===== src/rtl/qe_bus_pkg.sv =====
// Shared types for the QL expansion-bus to W5300 cycle sequencer:
// FSM state encoding, counter widths and the registered output bundle.
package qe_bus_pkg;

  localparam int unsigned CNT_W = 4;
  localparam int unsigned TMO_W = 8;

  typedef enum logic [2:0] {
    ST_IDLE,
    ST_SETUP,
    ST_STROBE,
    ST_ACK,
    ST_HOLD
  } qe_state_e;

  typedef struct packed {
    logic csl;
    logic rdl;
    logic wrl;
    logic dbenl;
    logic dbdir;
    logic dtackl;
  } qe_bus_out_t;

  localparam qe_bus_out_t BUS_IDLE = '{
    csl:    1'b1,
    rdl:    1'b1,
    wrl:    1'b1,
    dbenl:  1'b1,
    dbdir:  1'b0,
    dtackl: 1'b1
  };

  // Output levels to present while sitting in state st for an access of direction rw_q.
  function automatic qe_bus_out_t bus_outputs(input qe_state_e st, input logic rw_q);
    qe_bus_out_t o;
    o = BUS_IDLE;
    if (st != ST_IDLE) o.dbdir = ~rw_q;
    case (st)
      ST_SETUP: begin
        o.csl   = 1'b0;
        o.dbenl = 1'b0;
      end
      ST_STROBE: begin
        o.csl   = 1'b0;
        o.dbenl = 1'b0;
        o.rdl   = ~rw_q;
        o.wrl   = rw_q;
      end
      // Write strobe released here: that rising edge is where the W5300 latches data.
      ST_ACK: begin
        o.csl    = 1'b0;
        o.dbenl  = 1'b0;
        o.rdl    = ~rw_q;
        o.dtackl = 1'b0;
      end
      default: ;
    endcase
    return o;
  endfunction

endpackage


===== src/rtl/qe_sync2.sv =====
// Two-flop synchroniser for an asynchronous level input, with a selectable reset level.
module qe_sync2 #(
  parameter logic RST_VAL = 1'b0
) (
  input  logic clk,
  input  logic resetl,
  input  logic i_d,
  output logic o_q
);

  logic r_meta;
  logic r_sync;

  always_ff @(posedge clk or negedge resetl) begin
    if (!resetl) begin
      r_meta <= RST_VAL;
      r_sync <= RST_VAL;
    end else begin
      r_meta <= i_d;
      r_sync <= r_meta;
    end
  end

  assign o_q = r_sync;

endmodule


===== src/rtl/qe_wiz_cycle_ctrl.sv =====
// 68008 bus-cycle sequencer for the W5300: programmable setup/strobe/hold, buffer control, DTACK.
// Optional ACK watchdog enabled by defining QE_WIZ_TIMEOUT_EN.
module qe_wiz_cycle_ctrl
  import qe_bus_pkg::*;
#(
  parameter int unsigned SETUP_CYC   = 1,
  parameter int unsigned STROBE_CYC  = 3,
  parameter int unsigned HOLD_CYC    = 1,
  parameter int unsigned TIMEOUT_CYC = 200
) (
  input  logic clk,
  input  logic resetl,
  input  logic wizsel,
  input  logic dsl,
  input  logic rdwl,
  output logic wizcsl,
  output logic wizrdl,
  output logic wizwrl,
  output logic dbenl,
  output logic dbdir,
  output logic dtackl,
  output logic timeout
);

  localparam logic [CNT_W-1:0] SETUP_LD  = CNT_W'((SETUP_CYC > 0) ? SETUP_CYC - 1 : 0);
  localparam logic [CNT_W-1:0] STROBE_LD = CNT_W'(STROBE_CYC - 1);
  localparam logic [CNT_W-1:0] HOLD_LD   = CNT_W'(HOLD_CYC - 1);

  if (SETUP_CYC > 15 || STROBE_CYC < 1 || STROBE_CYC > 15 ||
      HOLD_CYC < 1 || HOLD_CYC > 15 || TIMEOUT_CYC < 1 || TIMEOUT_CYC > 255) begin : g_bad_cfg
    $error("qe_wiz_cycle_ctrl: timing parameter out of range");
  end

  logic w_wizsel_s;
  logic w_dsl_s;
  logic w_start;

  qe_sync2 #(.RST_VAL(1'b0)) u_sync_wizsel (
    .clk    (clk),
    .resetl (resetl),
    .i_d    (wizsel),
    .o_q    (w_wizsel_s)
  );

  qe_sync2 #(.RST_VAL(1'b1)) u_sync_dsl (
    .clk    (clk),
    .resetl (resetl),
    .i_d    (dsl),
    .o_q    (w_dsl_s)
  );

  assign w_start = w_wizsel_s & ~w_dsl_s;

  qe_state_e        r_state;
  logic [CNT_W-1:0] r_cnt;
  logic             r_rw_q;
  qe_bus_out_t      r_out;
`ifdef QE_WIZ_TIMEOUT_EN
  localparam logic [TMO_W-1:0] TMO_LAST = TMO_W'(TIMEOUT_CYC - 1);
  logic [TMO_W-1:0] r_tcnt;
  logic             r_timeout;
`endif

  // Outputs are registered alongside the state, so they always reflect the state being entered.
  always_ff @(posedge clk or negedge resetl) begin
    if (!resetl) begin
      r_state <= ST_IDLE;
      r_cnt   <= '0;
      r_rw_q  <= 1'b1;
      r_out   <= BUS_IDLE;
`ifdef QE_WIZ_TIMEOUT_EN
      r_tcnt    <= '0;
      r_timeout <= 1'b0;
`endif
    end else begin
      case (r_state)
        ST_IDLE: begin
          if (w_start) begin
            r_rw_q <= rdwl;
            if (SETUP_CYC == 0) begin
              r_state <= ST_STROBE;
              r_cnt   <= STROBE_LD;
              r_out   <= bus_outputs(ST_STROBE, rdwl);
            end else begin
              r_state <= ST_SETUP;
              r_cnt   <= SETUP_LD;
              r_out   <= bus_outputs(ST_SETUP, rdwl);
            end
          end
        end

        ST_SETUP: begin
          if (w_dsl_s) begin
            r_state <= ST_HOLD;
            r_cnt   <= HOLD_LD;
            r_out   <= bus_outputs(ST_HOLD, r_rw_q);
          end else if (r_cnt == '0) begin
            r_state <= ST_STROBE;
            r_cnt   <= STROBE_LD;
            r_out   <= bus_outputs(ST_STROBE, r_rw_q);
          end else begin
            r_cnt <= r_cnt - CNT_W'(1);
          end
        end

        ST_STROBE: begin
          if (w_dsl_s) begin
            r_state <= ST_HOLD;
            r_cnt   <= HOLD_LD;
            r_out   <= bus_outputs(ST_HOLD, r_rw_q);
          end else if (r_cnt == '0) begin
            r_state <= ST_ACK;
            r_out   <= bus_outputs(ST_ACK, r_rw_q);
`ifdef QE_WIZ_TIMEOUT_EN
            r_tcnt  <= '0;
`endif
          end else begin
            r_cnt <= r_cnt - CNT_W'(1);
          end
        end

        // Only the CPU releasing DS (or the watchdog) ends the access.
        ST_ACK: begin
          if (w_dsl_s) begin
            r_state <= ST_HOLD;
            r_cnt   <= HOLD_LD;
            r_out   <= bus_outputs(ST_HOLD, r_rw_q);
          end
`ifdef QE_WIZ_TIMEOUT_EN
          else if (r_tcnt == TMO_LAST) begin
            r_state   <= ST_HOLD;
            r_cnt     <= HOLD_LD;
            r_out     <= bus_outputs(ST_HOLD, r_rw_q);
            r_timeout <= 1'b1;
          end else begin
            r_tcnt <= r_tcnt + TMO_W'(1);
          end
`endif
        end

        ST_HOLD: begin
          if (r_cnt == '0) begin
            r_state <= ST_IDLE;
            r_out   <= BUS_IDLE;
          end else begin
            r_cnt <= r_cnt - CNT_W'(1);
          end
        end

        default: begin
          r_state <= ST_IDLE;
          r_cnt   <= '0;
          r_out   <= BUS_IDLE;
        end
      endcase
    end
  end

  assign wizcsl = r_out.csl;
  assign wizrdl = r_out.rdl;
  assign wizwrl = r_out.wrl;
  assign dbenl  = r_out.dbenl;
  assign dbdir  = r_out.dbdir;
  assign dtackl = r_out.dtackl;
`ifdef QE_WIZ_TIMEOUT_EN
  assign timeout = r_timeout;
`else
  assign timeout = 1'b0;
`endif

endmodule


===== config.mk =====
export PLATFORM = ihp-sg13g2
export DESIGN_NAME = qe_wiz_cycle_ctrl
export DESIGN_NICKNAME = d
export VERILOG_FILES = /design/src/rtl/qe_bus_pkg.sv /design/src/rtl/qe_sync2.sv /design/src/rtl/qe_wiz_cycle_ctrl.sv
export SDC_FILE = /design/constraint.sdc
export NUM_CORES = 1
export LEC_CHECK = 0
export BUFFER_PORTS_ARGS = -buffer_cell sg13g2_buf_1
export CAP_MARGIN = 20
export CORE_AREA = 18 18 81 84
export CTS_BUF_LIST = sg13g2_buf_8
export DETAILED_ROUTE_END_ITERATION = 12
export DIE_AREA = 0 0 99 102
export SLEW_MARGIN = 0
export SYNTH_ARGS = -nofsm -noshare
export SYNTH_HDL_FRONTEND = slang
export SYNTH_SLANG_ARGS = --single-unit

===== constraint.sdc =====
create_clock -name clk -period 1.4 [get_ports clk]
set_input_delay 0.07 -clock clk [delete_from_list [all_inputs] [get_ports clk]]
set_output_delay 0.07 -clock clk [all_outputs]
set_load 0.05 [all_outputs]

==> out/qor.csv, run 1 <==
stage,metric,value,unit
setup_path,CP endpoint kind,flip-flop,
floorplan,Tapcells,0,
floorplan,Core Rows,17,
floorplan,die height,102,µm
final_layout,share of cells above drive strength 1,0.129,
placement,DP Area,1510,µm²
sta,Final min period,1160,ps
global_routing,initial antenna violation count,0,
drt,# DRC,0,
drt,Vias/cell,5.71,
floorplan,die area,10100,µm²
drt,Iter 0 DRT Violations,26,
yosys,Synth Net Count,87,
clock_network,Post-CTS Resized,0,
sta,WHS,12.0,ps
setup_path,critical path peak fanout,8,
final_layout,Layout fillers,254,
drt,total number of vias,577,
setup_path,R2R cell count,5,
yosys,synth unique cells,21,
sta,final setup violation count,0,
final_layout,area occupied by multi-input gates,524,µm²
power,worst vdd ir,5.30,mV
setup_path,"reg-to-reg slack, setup",240,ps
drt,Post-DRT Antenna Nets,0,
final_layout,Layout area overhead,15.0,%
sta,fmax,0.861,GHz
sta,slew margin rel.,0.894,
clock_network,CTS buffer count,5,
final_layout,post-route cell area,1640,µm²
clock_network,Max H-tree Level,2,
sta,max-fanout violation count,0,
global_routing,GR Overflow Total,0,
yosys,Mapped Cells,82,
sta,crit share post-route,0.830,
clock_network,hold_buf cts,0,
yosys,"Top FF cell, synth",dfrbpq_1,
floorplan,die width,99,µm
final_layout,"Core Util, Final",0.410,
yosys,"Seq/Total Area, Yosys",0.583,
drt,Pre-antenna DRT Iters,4,
global_routing,first-pass GRT wire length,3.45,mm
drt,detailed-route wire length,1.99,mm
run,Max Cap Viol,0,
floorplan,Top-Level Pins,12,
yosys,synthesized flop and latch total,17,
floorplan,core box area,4010,µm²
min_path,min-delay src,wizsel,
global_routing,Total Routing Usage GR,0.0322,
placement,# port buffers,10,
power,Pleak,0.155,µW
outcome,outcome,"finished, final reports clean",
min_path,Worst Hold Class,primary input to flip-flop,
global_routing,number of global-route vias before repair,607,
setup_path,worst r2r dst,dbdir$_DFFE_PN0P_,
clock_network,CTS max path bufs,2,
final_layout,"commonest non-fill, non-tap cell in the layout",dfrbpq_1,
floorplan,Initial Util,0.356,
clock_network,clock root cell,buf_8,
final_layout,diodes inserted,0,
yosys,YS warnings,1,
clock_network,CTS Sinks,17,
drt,WL/cell,19.7,µm
sta,"Slew Viols, Final",0,
clock_network,CTS tree,built,
yosys,Mean Syn Cell Area,17.4,µm²
clock_network,clock-pin slew on the worst setup and hold paths,20,ps
yosys,mapped cell area,1430,µm²
setup_path,crit path kind,flip-flop to flip-flop,
setup_path,R2R Path Start,r_state[1]$_DFFE_PN0P_,
min_path,Hold Path Sink,u_sync_wizsel.r_meta$_DFF_PN0_,
sta,RSZ-0062 raised after global routing,no,
sta,"Hold Violations, Final",0,
placement,GP Congestion,0.460,
clock_network,Post-CTS Setup Bufs,0,
sta,Worst-Margin Slew,266,ps
setup_path,crit path DAT,1180,ps
sta,Clock Skew,0.750,ps
final_layout,register area,833,µm²
global_routing,largest net degree at the start of global routing,9,
clock_network,Worst-Skew Late Latency,140,ps
sta,setup TNS,0,ps
setup_path,"Data required, critical path",1420,ps
final_layout,most frequent cells in the layout,"dfrbpq_1 (17), o21ai_1 (13), buf_1 (13)",
placement,dpl hpwl,1.56,mm
final_layout,Final #Nets,105,
min_path,Hold Path Depth,1,
power,Cell Pwr Density,1190,nW/µm²
setup_path,Setup crit start kind,flip-flop,
==> per-layer routing <==
metal   wire length, µm  global-route usage  vias up
Metal5                0                   0        -
Metal3              933              0.0543        4
Metal2             1050              0.0766      251
Metal4                7                   0        0
Metal1                -                   -      322
==> layout make-up <==
type                       instances  share of cell area
clock buffer                       5              0.0718
inverter                           9              0.0298
tie                                1             0.00442
sequential                        17               0.507
timing repair buffer              13              0.0575
clock inverter                     3             0.00994
multi-input combinational         53               0.319
==> cell families (layout without fill, tap and decap cells) <==
group	after synthesis	after routing	synth area share
XOR/XNOR	1	1	0.0102
flip-flops	17	17	0.583
buffers and inverters	11	30	0.0445
AND/OR/NAND/NOR	30	30	0.191
AO/OA/AOI/OAI	19	19	0.127
multiplexers	3	3	0.0394
other	1	1	0.00508
==> synth_stat cells, types with 2 or more instances <==
master    number  area share
nor2_1         6       0.030
nand2_1        9       0.046
nand2b_1       2       0.013
buf_1          2       0.010
a22oi_1        2       0.015
o21ai_1       13       0.083
nor2b_2        2       0.018
nor2_2         3       0.023
a21oi_1        3       0.019
nand3_1        3       0.019
inv_1          9       0.034
nand4_1        2       0.015
dfrbpq_1      17        0.58
mux2_1         2       0.025
==> report_power, final <==
part / switching, µW / internal, µW
logic: 396 / 225
clock network: 132 / 269
registers: 88.2 / 852
total: 616 / 1350
==> worst max-delay path, cell delays in order, from the launching register on <==
cell and delay [ps]:
dfrbpq_1 260, nor2_2 120, a22oi_1 250, nor2_2 100
nor2_2 130, mux2_1 190
==> per-stage QoR <==
stage / power, µW / cells / worst slack (ps)
3_3_place_gp: 1550 / 93 / 312
3_5_place_dp: 1570 / 93 / 248
2_1_floorplan: 1430 / 82 / 378
6_report: 1960 / 101 / 238
5_1_grt: 2080 / 101 / 125
4_1_cts: 1980 / 101 / 242
==> worst max path at each step <==
stage / endpoint / startpoint / cells after the start / slack [ps]
after floorplan: dbdir$_DFFE_PN0P_ / r_state[1]$_DFFE_PN0P_ / 5 / 380
after CTS: dbdir$_DFFE_PN0P_ / r_state[1]$_DFFE_PN0P_ / 5 / 240
after global placement: dbdir$_DFFE_PN0P_ / r_state[1]$_DFFE_PN0P_ / 5 / 310
after detailed placement: dbdir$_DFFE_PN0P_ / r_state[1]$_DFFE_PN0P_ / 5 / 250
after global routing: dbdir$_DFFE_PN0P_ / r_state[1]$_DFFE_PN0P_ / 5 / 120
final: dbdir$_DFFE_PN0P_ / r_state[1]$_DFFE_PN0P_ / 5 / 240
==> registers in the layout (all words and copies together) (netlist names) <==
| name | cells |
|---|---|
| dbdir | 1 |
| dbenl | 1 |
| dtackl | 1 |
| r_cnt | 4 |
| r_rw_q | 1 |
| r_state | 3 |
| u_sync_dsl.o_q | 1 |
| u_sync_dsl.r_meta | 1 |
| u_sync_wizsel.o_q | 1 |
| u_sync_wizsel.r_meta | 1 |
| wizrdl | 1 |
| wizwrl | 1 |
No activity file was read; power rests on OpenSTA's default activity.
==> run 2: changes to the inputs <==
==> constraint.sdc (replaced) <==
create_clock -name clk -period 1.13 [get_ports clk]
set_input_delay 0.0565 -clock clk [delete_from_list [all_inputs] [get_ports clk]]
set_output_delay 0.0565 -clock clk [all_outputs]
set_load 0.05 [all_outputs]
==> run 2 against run 1 <==
Compared with the run above:
- clock skew hardly changed
- final cell count grew 2.0%
- sequential share of layout area decreased by 0.72 points
- combinational power increased by 26%
- core utilization is 0.59 points higher
- routed wire length up 3.8%
- die area stayed put
- via count decreased by 1.0%
- register-to-register slack got worse by 130 ps
- clock power rose by 24%
- worst hold slack better by 10 ps
==> out/qor.csv, run 2 (synthesized netlist as in run 1, its figures left out) <==
stage,metric,value,unit
outcome,outcome,"finished, final reports clean",
sta,Final min period,1020,ps
sta,"Slew Viols, Final",0,
drt,WL/cell,20.0,µm
floorplan,Initial Util,0.356,
placement,# port buffers,10,
clock_network,Post-CTS Setup Bufs,0,
final_layout,Layout area overhead,16.6,%
final_layout,"Core Util, Final",0.415,
clock_network,CTS Sinks,17,
drt,detailed-route wire length,2.06,mm
clock_network,Post-CTS Resized,0,
final_layout,"commonest non-fill, non-tap cell in the layout",dfrbpq_1,
placement,GP Congestion,0.461,
min_path,Worst Hold Class,primary input to flip-flop,
power,Cell Pwr Density,1470,nW/µm²
clock_network,clock root cell,buf_8,
setup_path,Max stage delay on crit path,260,ps
setup_path,Worst Path Buf+Inv,0,
global_routing,first-pass GRT wire length,3.55,mm
global_routing,number of global-route vias before repair,598,
placement,dpl cells,94,
global_routing,largest net degree at the start of global routing,9,
placement,Place WS,117,ps
min_path,min-delay src,dsl,
power,worst vdd ir,3.87,mV
global_routing,initial antenna violation count,0,
clock_network,CTS buffer count,5,
floorplan,Core Rows,17,
final_layout,non-filler instance count after layout,103,
final_layout,Top Registers,"r_cnt x4, r_state x3",
drt,total number of vias,571,
final_layout,diodes inserted,0,
global_routing,Total Routing Usage GR,0.0345,
floorplan,die width,99,µm
setup_path,CP endpoint kind,flip-flop,
clock_network,CTS tree,built,
final_layout,share of cells above drive strength 1,0.126,
clock_network,clock-pin slew on the worst setup and hold paths,20,ps
floorplan,core box area,4010,µm²
floorplan,Top-Level Pins,12,
setup_path,Crit-path slowest cell,dfrbpq_1,
floorplan,die area,10100,µm²
setup_path,Setup crit start kind,flip-flop,
clock_network,hold_buf cts,1,
sta,RSZ-0062 raised after global routing,no,
setup_path,crit path kind,flip-flop to flip-flop,
clock_network,Worst-Skew Late Latency,140,ps
drt,Vias/cell,5.54,
drt,Iter 0 DRT Violations,34,
sta,fmax,0.976,GHz
sta,WHS,22.1,ps
sta,crit share post-route,0.907,
floorplan,Tapcells,0,
setup_path,R2R Path Start,r_state[1]$_DFFE_PN0P_,
drt,Pre-antenna DRT Iters,2,
setup_path,"Data required, critical path",1150,ps
drt,Post-DRT Antenna Nets,0,
sta,Worst-Margin Slew,224,ps
final_layout,number of flip-flops in the largest register,4,
sta,Clock Skew,0.795,ps
clock_network,CTS max path bufs,2,
setup_path,crit path DAT,1050,ps
clock_network,Max H-tree Level,2,
sta,setup TNS,0,ps
setup_path,critical-path cell list,"nor2_2, a22oi_1, nor2_2, nor2_2, mux2_1",
sta,"Hold Violations, Final",0,
final_layout,most frequent cells in the layout,"dfrbpq_1 (17), buf_1 (14), o21ai_1 (13)",
drt,# DRC,0,
setup_path,Critical path origin,r_state[1]$_DFFE_PN0P_,
floorplan,die height,102,µm
setup_path,Top delay family on crit path,simple AND/OR/NAND/NOR gates,
setup_path,critical path peak fanout,8,
run,Max Cap Viol,0,
placement,dpl hpwl,1.56,mm
global_routing,GR Overflow Total,0,
power,Pleak,0.153,µW
final_layout,Final #Nets,107,
sta,post-route setup slack,106,ps
sta,max-fanout violation count,0,
setup_path,"most used cell, CP",nor2_2,
sta,final setup violation count,0,
sta,slew margin rel.,0.911,
final_layout,largest register by flop count,r_cnt,
-- run 2: cell count changes in the layout (fill, tap and decap cells not counted) --
cell,change
dlygate4sd3_1,+1
buf_1,+1
-- run 2: per-stage QoR --
| step | power (µW) | instance area [µm²] |
|---|---|---|
| 6_report | 2440 | 1670 |
| 4_1_cts | 2460 | 1670 |
| 3_5_place_dp | 1950 | 1520 |
| 5_1_grt | 2590 | 1670 |
| 3_3_place_gp | 1930 | 1520 |
| 2_1_floorplan | 1770 | 1430 |
-- run 2: where the power goes --
| group | total, µW | internal, µW | switching [µW] |
|---|---|---|---|
| combinational | 781 | 288 | 492 |
| sequential | 1160 | 1060 | 108 |
| clock | 498 | 333 | 165 |
| total | 2440 | 1680 | 765 |
-- run 2: layer usage --
metal / up-vias / wire [µm] / global-route usage
Metal1: 324 / - / -
Metal2: 247 / 1150 / 0.0870
Metal3: 0 / 908 / 0.0543
Metal4: 0 / 0 / 0
Metal5: - / 0 / 0
-- run 2: worst reg2reg max path: stages, from the launching register on --
cell and delay, ps:
dfrbpq_1 260, nor2_2 120, a22oi_1 140, nor2_2 80
nor2_2 120, mux2_1 180
-- run 2: final cells by class --
type / instances / area, µm²
Tie cell: 1 / 7.26
Timing Repair Buffer: 15 / 118
Sequential cell: 17 / 833
Clock inverter: 3 / 16.3
Clock buffer: 5 / 118
Fill cell: 257 / 2340
Inverter: 9 / 49.0
Multi-Input combinational cell: 53 / 524
-- run 2: path summary, 6_finish.rpt --
check | endpoint | slack [ps] | depth (start not counted)
setup / recovery | dbdir$_DFFE_PN0P_ | 110 | 5
hold / removal | u_sync_dsl.r_meta$_DFF_PN1_ | 20 | 2
setup reg to reg | dbdir$_DFFE_PN0P_ | 110 | 5
hold reg to reg | u_sync_dsl.o_q$_DFF_PN1_ | 190 | 0
max in group asynchronous | wizwrl$_DFFE_PN1P_ | 710 | 2
min in group asynchronous | u_sync_wizsel.o_q$_DFF_PN0_ | 130 | 1
==> run 3: changes to the inputs <==
--- a/config.mk
+++ b/config.mk
@@ -7,10 +7,10 @@
 export LEC_CHECK = 0
 export BUFFER_PORTS_ARGS = -buffer_cell sg13g2_buf_1
 export CAP_MARGIN = 20
-export CORE_AREA = 18 18 81 84
+export CORE_AREA = 17 17 80 83
 export CTS_BUF_LIST = sg13g2_buf_8
 export DETAILED_ROUTE_END_ITERATION = 12
-export DIE_AREA = 0 0 99 102
+export DIE_AREA = 0 0 97 100
 export SLEW_MARGIN = 0
 export SYNTH_ARGS = -nofsm -noshare
 export SYNTH_HDL_FRONTEND = slang
==> run 3 against run 2 <==
Compared with the run above:
- highest routed layer is now Metal4
- worst hold slack improved by 1.2 ps
- clock skew increased by 0.92 ps
- routed wire length decreased by 6.1%
- count of clock-buffer cells in the layout unchanged
- clock power increased by 0.8%
- global-route usage about the same
- fmax increased by 0.42%
- critical endpoint is now dbenl$_DFFE_PN1P_
==> out/qor.csv, run 3 (synthesized netlist as in run 1, its figures left out) <==
stage,metric,value,unit
final_layout,Final #Nets,107,
placement,# port buffers,10,
sta,fmax,0.980,GHz
setup_path,crit path DAT,1040,ps
power,Psw,760,µW
clock_network,hold_buf cts,1,
drt,total number of vias,598,
setup_path,R2R Path Start,r_state[1]$_DFFE_PN0P_,
clock_network,CTS Sinks,17,
power,internal power,1680,µW
min_path,min-delay src,dsl,
floorplan,die height,100,µm
clock_network,CTS buffer count,5,
floorplan,Core Rows,16,
floorplan,Top-Level Pins,12,
power,Sequential Power Share,0.477,
final_layout,most frequent cells in the layout,"dfrbpq_1 (17), buf_1 (14), o21ai_1 (13)",
setup_path,"Data required, critical path",1150,ps
final_layout,Top Registers,"r_cnt x4, r_state x3",
drt,Post-DRT Antenna Nets,0,
clock_network,Worst-Skew Late Latency,140,ps
sta,RSZ-0062 raised after global routing,no,
outcome,outcome,"finished, final reports clean",
drt,WL/cell,18.8,µm
setup_path,crit path kind,flip-flop to flip-flop,
floorplan,die width,97,µm
sta,crit share post-route,0.903,
global_routing,Total Routing Usage GR,0.0349,
final_layout,diodes inserted,0,
drt,Pre-antenna DRT Iters,4,
clock_network,CTS max path bufs,2,
power,Pleak,0.141,µW
power,Cell Pwr Density,1460,nW/µm²
setup_path,Setup crit start kind,flip-flop,
clock_network,Post-CTS Resized,0,
sta,"Hold Violations, Final",0,
sta,setup TNS,0,ps
floorplan,core box area,3770,µm²
floorplan,die area,9700,µm²
final_layout,share of cells above drive strength 1,0.126,
clock_network,Post-CTS Setup Bufs,0,
drt,detailed-route wire length,1.94,mm
power,combinational share of power,0.317,
sta,Clock Skew,1.71,ps
global_routing,number of global-route vias before repair,625,
drt,Iter 0 DRT Violations,46,
clock_network,Max H-tree Level,2,
power,switch share,0.312,
setup_path,CP endpoint kind,flip-flop,
final_layout,post-route cell area,1670,µm²
global_routing,first-pass GRT wire length,3.49,mm
placement,DP Area,1520,µm²
setup_path,critical path peak fanout,8,
drt,Vias/cell,5.81,
sta,slew margin rel.,0.910,
min_path,Worst Hold Class,primary input to flip-flop,
min_path,Hold Path Depth,2,
placement,dpl hpwl,1.50,mm
setup_path,worst r2r dst,dbenl$_DFFE_PN1P_,
clock_network,clock root cell,buf_8,
power,clock power share,0.206,
final_layout,"commonest non-fill, non-tap cell in the layout",dfrbpq_1,
sta,Worst-Margin Slew,225,ps
sta,final setup violation count,0,
final_layout,largest register by flop count,r_cnt,
power,worst vdd ir,9.99,mV
sta,max-fanout violation count,0,
global_routing,largest net degree at the start of global routing,9,
clock_network,CTS tree,built,
sta,"Slew Viols, Final",0,
clock_network,clock-pin slew on the worst setup and hold paths,20,ps
setup_path,Critical path origin,r_state[1]$_DFFE_PN0P_,
final_layout,Layout area overhead,16.6,%
final_layout,number of flip-flops in the largest register,4,
min_path,Hold Path Sink,u_sync_dsl.r_meta$_DFF_PN1_,
sta,Final min period,1020,ps
run,Max Cap Viol,0,
drt,# DRC,0,
global_routing,GR Overflow Total,0,
floorplan,Initial Util,0.378,
global_routing,initial antenna violation count,0,
floorplan,Tapcells,0,
setup_path,R2R cell count,5,
placement,GP Congestion,0.462,
setup_path,"reg-to-reg slack, setup",110,ps
-- run 3: cell counts in the layout (fill, tap and decap cells not counted) --
Identical to the previous run, type by type.
-- run 3: final cells by class --
class	count	area, µm²
fill	226	2110
clock buffer	5	118
clock inverter	3	16.3
inverter	9	49.0
tie	1	7.26
sequential	17	833
multi-input combinational	53	524
timing repair buffer	15	118
-- run 3: worst max path at each step --
stage	to	slack, ps
finish	dbenl$_DFFE_PN1P_	110
global route	r_cnt[2]$_DFFE_PN0P_	6
CTS	dbenl$_DFFE_PN1P_	110
detailed placement	dbdir$_DFFE_PN0P_	120
global placement	dbdir$_DFFE_PN0P_	120
floorplan	dbdir$_DFFE_PN0P_	110
-- run 3: critical path, stage by stage (launching register included) --
cell and delay (ps):
dfrbpq_1 250, nor2_2 120, a22oi_1 140, nor2_2 80, nor2_2 120, mux2_1 180
-- run 3: power by group through the flow --
stage / clock network [µW] / logic (µW) / registers (µW)
2_1_floorplan: 0 / 596 / 1170
3_3_place_gp: 0 / 769 / 1170
3_5_place_dp: 0 / 776 / 1170
4_1_cts: 516 / 778 / 1160
5_1_grt: 540 / 880 / 1180
6_report: 502 / 771 / 1160
-- run 3: per-stage QoR --
stage               hold WS (ps)  setup WS [ps]  total power [µW]  cells  utilization
detailed placement           142            118              1940     94        0.401
CTS                         19.9            111              2460    103        0.441
floorplan                   88.7            108              1770     82            -
finish                      23.3            110              2440    103        0.441
global route                17.4           6.49              2600    103        0.441
global placement             143            117              1940     94        0.401
-- run 3: per-layer routing --
metal | part of all wire | GRT usage | routed length, µm
Metal2 | 0.47 | 0.0778 | 918
Metal4 | 0.0031 | 0 | 6
Metal3 | 0.52 | 0.0634 | 1010
Metal5 | 0 | 0 | 0
